**src/rtl/counter_pkg.sv**
```systemverilog
// Shared constants and types for the free-running counter and its helpers.
package counter_pkg;

   localparam int unsigned COUNTER_W_DEFAULT  = 8;
   localparam int unsigned WRAP_CNT_W_DEFAULT = 8;

   typedef logic [COUNTER_W_DEFAULT-1:0] count_t;

endpackage

```
**src/rtl/sat_counter.sv**
```systemverilog
// Saturating up-counter: increments on inc_i, holds once it reaches all-ones.
module sat_counter #(
   parameter int unsigned W = 8
) (
   input  logic         clk,
   input  logic         rst_n,
   input  logic         inc_i,
   output logic [W-1:0] cnt_o
);

   logic [W-1:0] cnt_q, cnt_d;
   logic         full;

   assign full = &cnt_q;

   always_comb begin
      cnt_d = cnt_q;
      if (inc_i && !full) begin
         cnt_d = cnt_q + W'(1);
      end
   end

   always_ff @(posedge clk or negedge rst_n) begin
      if (!rst_n) begin
         cnt_q <= '0;
      end else begin
         cnt_q <= cnt_d;
      end
   end

   assign cnt_o = cnt_q;

endmodule

```
**src/rtl/counter_8bit.sv**
```systemverilog
// Free-running wrapping up-counter with terminal-count decode, a one-cycle wrap pulse
// and a saturating count of wraps since reset.
module counter_8bit
   import counter_pkg::*;
#(
   parameter int unsigned WIDTH      = COUNTER_W_DEFAULT,
   parameter int unsigned WRAP_CNT_W = WRAP_CNT_W_DEFAULT
) (
   input  logic                  clk,
   input  logic                  rst_n,
   output logic [WIDTH-1:0]      count,
   output logic                  tc,
   output logic                  wrap,
   output logic [WRAP_CNT_W-1:0] wrap_cnt
);

   logic [WIDTH-1:0] count_q, count_d;
   logic             wrap_q, wrap_d;

   assign tc = &count_q;

   always_comb begin
      count_d = count_q + WIDTH'(1);
      // Max always rolls to zero on the next edge, so the pulse is just tc delayed.
      wrap_d  = tc;
   end

   always_ff @(posedge clk or negedge rst_n) begin
      if (!rst_n) begin
         count_q <= '0;
         wrap_q  <= 1'b0;
      end else begin
         count_q <= count_d;
         wrap_q  <= wrap_d;
      end
   end

   sat_counter #(
      .W (WRAP_CNT_W)
   ) u_wrap_cnt (
      .clk   (clk),
      .rst_n (rst_n),
      .inc_i (tc),
      .cnt_o (wrap_cnt)
   );

   assign count = count_q;
   assign wrap  = wrap_q;

`ifndef SYNTHESIS
   wrap_single_cycle_a : assert property (@(posedge clk) disable iff (!rst_n) wrap |=> !wrap);
`endif

endmodule

```
**config.mk**
```make
export PLATFORM = ihp-sg13g2
export DESIGN_NAME = counter_8bit
export DESIGN_NICKNAME = d
export VERILOG_FILES = /design/src/rtl/counter_pkg.sv /design/src/rtl/sat_counter.sv /design/src/rtl/counter_8bit.sv
export SDC_FILE = /design/constraint.sdc
export NUM_CORES = 1
export LEC_CHECK = 0
export ABC_AREA = 1
export BUFFER_PORTS_ARGS = -buffer_cell sg13g2_buf_2
export CORE_AREA = 22 22 85 88
export DETAILED_ROUTE_END_ITERATION = 10
export DIE_AREA = 0 0 107 110
export GPL_TIMING_DRIVEN = 0
export SKIP_CTS_REPAIR_TIMING = 1
export SLEW_MARGIN = 15
export SYNTH_ARGS = -nofsm -noshare
export SYNTH_HDL_FRONTEND = slang
export SYNTH_SLANG_ARGS = --single-unit
```
**constraint.sdc**
```tcl
create_clock -name clk -period 2.24 [get_ports clk]
set_input_delay 0.224 -clock clk [delete_from_list [all_inputs] [get_ports clk]]
set_output_delay 0.224 -clock clk [all_outputs]
set_load 0.03 [all_outputs]
```
==> run metrics, run 1 <==
Comb power frac 0.009; PD cells 326 mW/mm²; Worst slew margin 0.836; DP Area approximately 0.0016 mm²; Syn Inst Count 75; Worst EP arrival 1.59 ns; post-synthesis sequential area ratio 0.613; vias in the first global route a little over 600; Hold Crit Class in -> async; Slew @ Worst Pin 0.411 ns; WS Path Type reg -> out; io pins 20; Vias 576; Sw Share 0.145; Reg2Reg Capture Point u_wrap_cnt.cnt_o[2]; DIE HEIGHT 110 µm; antenna-violating nets left 0; Initial Util 0.336; Bufs on Longest Clock Path 2; average cell area after synthesis 18.1 µm²; wire length per cell 23.4 µm; Ys Warns 1; DR pass1 iterations 3; Clock Power Share 0.230; RSZ-0062 raised after global routing false; CP Cell Sequence nand3_1 -> nor2b_1 -> nand3_1 -> nor3_1 -> buf_2 -> buf_1 -> buf_2; clk slew on worst S/H paths around 0.060 ns; CP max stage cell dfrbpq_1; Synth cell types 15; Setup Skew between 0.01 and 0.015 ns; Final Hold Fails 0; TritonCTS buffer count 5; synthesized area 0.00136 mm²; internal power ~450 µW; Max stage delay on crit path roughly 0.24 ns; CP Capture Type output pin; area of the core 0.00404 mm²; Clock Tree Root buf_2; post-layout util 0.400; register bit total from synthesis 17; Via-to-Cell Ratio 5.49; CP Max Fanout 8; Final Cell Area 0.00161 mm²; I/O Buffers 19; initial DRC count 17; first-pass GRT wire length 3.82 mm; switching pwr 76.5 µW; CP Launch Type flop; remaining global-route overflow 0; outcome finished, final reports clean; syn nets 77; Tmin final between 1.5 and 2 ns; Slew Viols, Final 0; dpl hpwl 1.82 mm; reg-to-reg slack, setup approximately 0.73 ns; Area Growth Syn to Fin 18.8%; Row Count 17; die area 0.0118 mm²; H-tree Lvls 2; CTS tree built; peak supply drop 0.000851 V; Tot GR Track Use 0.0312; fmax 0.551 GHz; initial antenna violation count 0; Critical Path RT 2.02 ns; TAP cells 0; die width 107 µm; Sink Count 17; worst setup slack after layout 0.424 ns; Pleak roughly 0.16 µW; Register-to-Register Path Depth 8; reg2reg start count[0]; Routed Wire Length 2.45 mm; DR DRC count 0; Clk Latency, worst-skew pair 0.19 ns; GPL Wtd Cong roughly 0.47; share of cells above drive strength 1 0.257; max-fanout violation count 0; final net count 106; pre-CTS setup slack roughly 0.64 ns; fin crit share 0.811; setup TNS 0 ns; Setup-failing EPs final 0; # diodes 0; Sequential Power Share 0.761; total of max-cap violations 0; largest net degree at the start of global routing 9
-- power by group through the flow --
| stage | registers [µW] | clock network [µW] | logic (µW) |
|---|---|---|---|
| floorplan | 408 | 0 | 0.00652 |
| global placement | 407 | 0 | 4.31 |
| detailed placement | 407 | 0 | 5.29 |
| CTS | 400 | 125 | 5.26 |
| global route | 400 | 137 | 5.66 |
| finish | 401 | 121 | 4.98 |
-- how the worst max path moves through the flow --
stage                     cells after the start      from  slack, ns                  end
final                                         7  count[0]       0.42                   tc
after global routing                          7  count[0]       0.24                   tc
after CTS                                     7  count[0]       0.41                   tc
after detailed placement                      7  count[0]       0.64                   tc
after global placement                        6  count[0]       0.79                   tc
after floorplan                               7  count[0]       0.90  u_wrap_cnt.cnt_o[0]
-- registers in the layout (all words and copies together) (netlist names) --
register	count
u_wrap_cnt.cnt_o	8
count	8
wrap	1
-- cell type report --
class                           instances  area (µm²)
Fill cell                             263        2430
Sequential cell                        17         833
Multi-Input combinational cell         51         484
Timing Repair Buffer                   22         194
Clock buffer                            5        45.4
Inverter                                6        32.7
Clock inverter                          3        16.3
Buffer                                  1        9.07
-- cells in the mapped netlist --
master	instances	area [µm²]
dfrbpq_1	17	833
nand2_1	15	109
nand3_1	10	90.7
nor2b_1	7	63.5
inv_1	6	32.7
a21oi_1	4	36.3
xor2_1	4	58.1
xnor2_1	3	43.5
nand2b_1	2	18.1
o21ai_1	2	18.1
buf_2	1	9.07
nand2_2	1	10.9
nand4_1	1	10.9
nor3_1	1	9.07
nor3_2	1	16.3
-- cells in the final DEF, fill, tap and decap left out --
cell type,n
a21oi_1,4
buf_1,3
buf_2,25
dfrbpq_1,17
inv_1,9
nand2_1,15
nand2_2,1
nand2b_1,2
nand3_1,10
nand4_1,1
nor2b_1,7
nor3_1,1
nor3_2,1
o21ai_1,2
xnor2_1,3
xor2_1,4
-- routing by layer --
| layer | vias to the layer above | global-route usage | share of wire | wire length, µm |
|---|---|---|---|---|
| Metal3 | 2 | 0.0471 | 0.43 | 1060 |
| Metal4 | 0 | 0 | 0.0061 | 15 |
| Metal5 | - | 0 | 0 | 0 |
| Metal2 | 260 | 0.0813 | 0.56 | 1380 |
| Metal1 | 314 | - | - | - |
-- metrics by stage --
| stage | power, µW | instances | hold WS, ns |
|---|---|---|---|
| global route | 542 | 105 | 0.185 |
| floorplan | 408 | 75 | 0.321 |
| finish | 527 | 105 | 0.208 |
| global placement | 412 | 94 | 0.278 |
| detailed placement | 413 | 97 | 0.281 |
| CTS | 530 | 105 | 0.204 |
-- cells by family (layout without fill, tap and decap cells) --
logic type,after synthesis,count (layout),synth area share
and+or+nand+nor,38,38,0.242
xor gates and xnor gates,7,7,0.0748
buffers and inverters,7,37,0.0307
AOI/OAI and AO/OA,6,6,0.0401
DFF,17,17,0.613
-- worst max-delay path: cells and delay by family, from the launching register on --
kind | cells | cell delay, ns
buffers and inverters | 3 | 0.48
DFF | 1 | 0.24
and+or+nand+nor | 4 | 0.69
Note: power is estimated with default switching activity, not from simulation.
==> inputs of run 2 (changes only) <==
==> constraint.sdc (replaced) <==
create_clock -name clk -period 1.6 [get_ports clk]
set_input_delay 0.16 -clock clk [delete_from_list [all_inputs] [get_ports clk]]
set_output_delay 0.16 -clock clk [all_outputs]
set_load 0.03 [all_outputs]
==> run metrics, run 2 (synthesized netlist as in run 1, its figures left out) <==
Fillers 263 (unchanged); Worst EP arrival 1.33 ns (-0.26 ns); Tmin final 1.49 ns; Tot GR Track Use 0.0312 (unchanged); post-layout util 0.414 (+0.0139); die width 107 µm (unchanged); H-tree Lvls 2 (unchanged); Final Hold Fails 0 (unchanged); DR DRC count 0 (unchanged); clk slew on worst S/H paths 0.05 ns (about the same); Slew Viols, Final 0 (unchanged); TAP cells 0 (unchanged); die area 0.0118 mm² (unchanged); most common library cell in the layout ignoring fill and taps buf_2; Routed Wire Length 2.49 mm (+1.3%); number of instances in the placed design 97 (unchanged); GPL Wtd Cong 0.471 (unchanged); Clk Latency, worst-skew pair 0.19 ns (about the same); antenna-violating nets left 0 (unchanged); CTS tree built; I/O Buffers 19 (unchanged); Row Count 17 (unchanged); max-fanout violation count 0 (unchanged); Bufs on Longest Clock Path 2 (unchanged); Vias 569 (-1.2%); Setup-failing EPs final 0 (unchanged); remaining global-route overflow 0 (unchanged); CP Max Fanout 8 (unchanged); share of cells above drive strength 1 0.294 (+0.0364); TritonCTS buffer count 5 (unchanged); Pleak 0.154 µW (-2.1%); CP max stage cell dfrbpq_2; Sink Count 17 (unchanged); Clock Tree Root buf_2; fmax 0.672 GHz; peak supply drop 0.00265 V (+210%); Critical Path RT 1.44 ns (-0.58 ns); DIE HEIGHT 110 µm (unchanged); first-pass GRT wire length 3.82 mm (unchanged); vias in the first global route 611 (unchanged); final net count 110 (+3.8%); largest net degree at the start of global routing 9 (unchanged); Slew @ Worst Pin 0.232 ns (-0.179 ns); wire length per cell 22.8 µm (-2.4%); Max stage delay on crit path 0.22 ns (-0.02 ns); initial DRC count 22 (+5); CP Cell Sequence nand3_1 -> nor2b_2 -> nand3_1 -> nor3_2 -> buf_2 -> buf_4 -> buf_4; final cell count without fillers 109 (+3.8%); Initial Util 0.336 (unchanged); total of max-cap violations 0 (unchanged); Setup Skew 0.00666 ns (-0.00491 ns); fin crit share 0.930; commonest cells after routing, fill and taps aside buf_2 (24), nand2_1 (15), dfrbpq_1 (15); WS Path Type reg -> out; outcome finished, final reports clean; io pins 20 (unchanged); dpl hpwl 1.82 mm (unchanged); # diodes 0 (unchanged); initial antenna violation count 0 (unchanged); CP Launch Type flop; CP Capture Type output pin; Via-to-Cell Ratio 5.22 (-4.8%); Hold Crit Class in -> async; area of the core 0.00404 mm² (unchanged); Area Growth Syn to Fin 23.0%; DR pass1 iterations 3 (unchanged); Worst slew margin 0.908 (+0.0714); PD cells 442 mW/mm² (+35%)
-- run 2: final timing paths --
kind                                           from                  end  slack [ns]  cells past startpoint
worst max-delay path                       count[0]                   tc        0.11                      7
worst min-delay path                          rst_n                 wrap        0.15                      1
worst max register to register  u_wrap_cnt.cnt_o[0]  u_wrap_cnt.cnt_o[2]        0.30                      6
worst min register to register             count[0]             count[0]        0.28                      1
max in group asynchronous                     rst_n             count[4]        1.16                      2
min in group clk                           count[0]             count[0]        0.28                      1
-- run 2: metrics by stage --
| stage | power (µW) | area (µm²) | setup WS (ns) | hold slack [ns] | setup TNS, ns |
|---|---|---|---|---|---|
| after CTS | 743 | 1610 | -0.167 | 0.140 | -0.167 |
| after detailed placement | 578 | 1550 | 0.0654 | 0.281 | 0 |
| after global placement | 576 | 1530 | 0.152 | 0.278 | 0 |
| after floorplan | 571 | 1360 | 0.265 | 0.257 | 0 |
| after global routing | 760 | 1670 | -0.0143 | 0.121 | -0.0143 |
| final | 738 | 1670 | 0.111 | 0.148 | 0 |
-- run 2: final cells by class --
class	count	area [µm²]	area share
sequential	17	836	0.501
multi-input combinational	51	495	0.296
timing repair buffer	26	236	0.141
clock buffer	5	45.4	0.0271
inverter	6	32.7	0.0195
clock inverter	3	16.3	0.00977
buffer	1	9.07	0.00543
-- run 2: power by group --
group          switching (µW)  internal [µW]  total [µW]
sequential                  0            562         562
clock                     101           67.8         169
combinational            5.59           1.37        6.98
total                     107            631         738
-- run 2: metal layers --
metal,track usage,routed length (µm)
Metal5,0,0
Metal4,0,15
Metal3,0.0471,1050
Metal2,0.0813,1420
-- run 2: worst max-delay path: cells and delay by family (launching register included) --
kind / cells / cell delay, ns
simple gates: 4 / 0.57
buf+inv: 3 / 0.36
flops: 1 / 0.22
==> inputs of run 3 (changes only) <==
--- a/config.mk
+++ b/config.mk
@@ -7,9 +7,9 @@
 export LEC_CHECK = 0
 export ABC_AREA = 1
 export BUFFER_PORTS_ARGS = -buffer_cell sg13g2_buf_2
-export CORE_AREA = 22 22 85 88
+export CORE_MARGIN = 22
+export CORE_UTILIZATION = 33
 export DETAILED_ROUTE_END_ITERATION = 10
-export DIE_AREA = 0 0 107 110
 export GPL_TIMING_DRIVEN = 0
 export SKIP_CTS_REPAIR_TIMING = 1
 export SLEW_MARGIN = 15
==> run metrics, run 3 (synthesized netlist as in run 1, its figures left out) <==
largest net degree at the start of global routing 9 (unchanged); vias in the first global route 618 (+1.1%); DIE HEIGHT 108 µm (-1.7%); clk slew on worst S/H paths 0.06 ns (about the same); Setup Skew 0.00662 ns (-0.0000496 ns); Max stage delay on crit path 0.22 ns (about the same); Initial Util 0.352 (+0.0156); Comb power frac 0.010 (about the same); wire length per cell 21.6 µm (-5.2%); Clock Tree Root buf_2; Pleak 0.142 µW (-7.7%); Metal4 Wirelength 7 µm (-53%); Sw Share 0.141 (-0.00334); CTS tree built; Vias 576 (+1.2%); die area 0.0117 mm² (-0.59%); final net count 110 (unchanged); switching pwr 104 µW (-2.7%); WP buf/inv 3 (unchanged); GPL Wtd Cong 0.507 (+7.6%); Sink Count 17 (unchanged); final hold slack 0.159 ns (+0.0114 ns); io pins 20 (unchanged); total of max-cap violations 0 (unchanged); share of cells above drive strength 1 0.294 (unchanged); internal power 632 µW (about the same); Row Count 16 (-1); H-tree Lvls 2 (unchanged); cell family with most CP delay simple AND/OR/NAND/NOR gates; fmax 0.668 GHz (-0.61%); Setup-failing EPs final 0 (unchanged); Clk Latency, worst-skew pair 0.19 ns (about the same); routing usage on Metal3 0.0521 (+0.00501); outcome finished, final reports clean; initial DRC count 30 (+36%); Tmin final 1.50 ns (+0.00914 ns); initial antenna violation count 0 (unchanged); Routed Wire Length 2.36 mm (-5.2%); CP Max Fanout 8 (unchanged); Sequential Power Share 0.765 (+0.003); I/O Buffers 19 (unchanged); Slew @ Worst Pin 0.236 ns (+0.00467 ns); fin crit share 0.936 (+0.00571); Worst EP arrival 1.34 ns (about the same); DP Area 0.00155 mm² (unchanged); Worst slew margin 0.906 (-0.00186); most common library cell in the layout ignoring fill and taps buf_2; die width 108 µm (+1.1%); WS Path Type reg -> out; Final Hold Fails 0 (unchanged); CP Capture Type output pin; Final Cell Area 0.00168 mm² (+0.54%); CP dominant cell by count nand3_1; Slew Viols, Final 0 (unchanged); CP Launch Type flop; CP max stage cell dfrbpq_2; TritonCTS buffer count 5 (unchanged); commonest cells after routing, fill and taps aside buf_2 (24), nand2_1 (15), dfrbpq_1 (15); Hold Crit Class in -> async; Via-to-Cell Ratio 5.28 (+1.2%); Metal4 Use GR 0 (unchanged); dpl hpwl 1.73 mm (-5.0%); PD cells 438 mW/mm² (-0.89%); routing usage on Metal2 0.0715 (-0.00978); Clock Power Share 0.225 (-0.004); # diodes 0 (unchanged); CP Cell Sequence nand3_1 -> nor2b_2 -> nand3_1 -> nor3_2 -> buf_2 -> buf_4 -> buf_8; area of the core 0.00386 mm² (-4.4%); remaining global-route overflow 0 (unchanged); antenna-violating nets left 0 (unchanged); first-pass GRT wire length 3.77 mm (-1.2%); DR pass1 iterations 4 (+1); Critical Path RT 1.44 ns (about the same); TAP cells 0 (unchanged); busiest grt layer Metal2; Bufs on Longest Clock Path 2 (unchanged); DRT Metal2 WL 1.19 mm (-17%); DR DRC count 0 (unchanged); Fillers 250 (-4.9%); peak supply drop 0.00216 V (-18%); Tot GR Track Use 0.0304 (-0.000830); max-fanout violation count 0 (unchanged); DR WL Metal3 1.16 mm (+11%); Area Growth Syn to Fin 23.6%
run 3: changes by cell type in the layout (fill, tap and decap cells not counted):
| cell | previous run | this run |
|---|---|---|
| buf_4 | 2 | 1 |
| buf_8 | 0 | 1 |
run 3: worst register-to-register path, stage delays in order (launching register included):
cell	delay (ns)
dfrbpq_2	0.22
nand3_1	0.16
nor2b_2	0.10
nand3_1	0.20
nor3_2	0.15
buf_2	0.12
buf_4	0.11
nand3_1	0.08
nand2_1	0.05
run 3: power groups by stage:
stage               Sequential [µW]  Combinational, µW  Clock (µW)
global route                    561               7.96         193
global placement                570               5.96           0
detailed placement              570               7.23           0
floorplan                       571            0.00652           0
finish                          563               7.30         166
CTS                             561               7.48         172
run 3: through the flow:
stage / TNS, ns / util / worst slack, ns / std cells / total power [µW]
4_1_cts: -0.154 / 0.418 / -0.154 / 105 / 740
3_3_place_gp: 0 / 0.397 / 0.146 / 94 / 576
2_1_floorplan: 0 / - / 0.265 / 75 / 571
6_report: 0 / 0.435 / 0.102 / 109 / 736
3_5_place_dp: 0 / 0.402 / 0.0785 / 97 / 578
5_1_grt: -0.00745 / 0.435 / -0.00745 / 109 / 762
run 3: metal layers:
layer | part of all wire | vias up
Metal4 | 0.0030 | 0
Metal3 | 0.49 | 4
Metal2 | 0.50 | 250
Metal5 | 0 | -
Metal1 | - | 322
run 3: worst paths after layout:
kind,from,end,slack [ns],cells past startpoint
max,count[0],tc,0.10,7
min,rst_n,count[7],0.16,1
max reg2reg,count[0],u_wrap_cnt.cnt_o[4],0.29,8
min reg2reg,count[0],count[0],0.28,1
max in group asynchronous,rst_n,u_wrap_cnt.cnt_o[1],0.88,3
min in group clk,count[0],count[0],0.28,1
run 3: cell type report:
| cell class | instances | area [µm²] | area share |
|---|---|---|---|
| sequential | 17 | 836 | 0.498 |
| multi-input combinational | 51 | 495 | 0.295 |
| timing repair buffer | 26 | 245 | 0.146 |
| clock buffer | 5 | 45.4 | 0.0270 |
| inverter | 6 | 32.7 | 0.0194 |
| clock inverter | 3 | 16.3 | 0.00972 |
| buffer | 1 | 9.07 | 0.00540 |
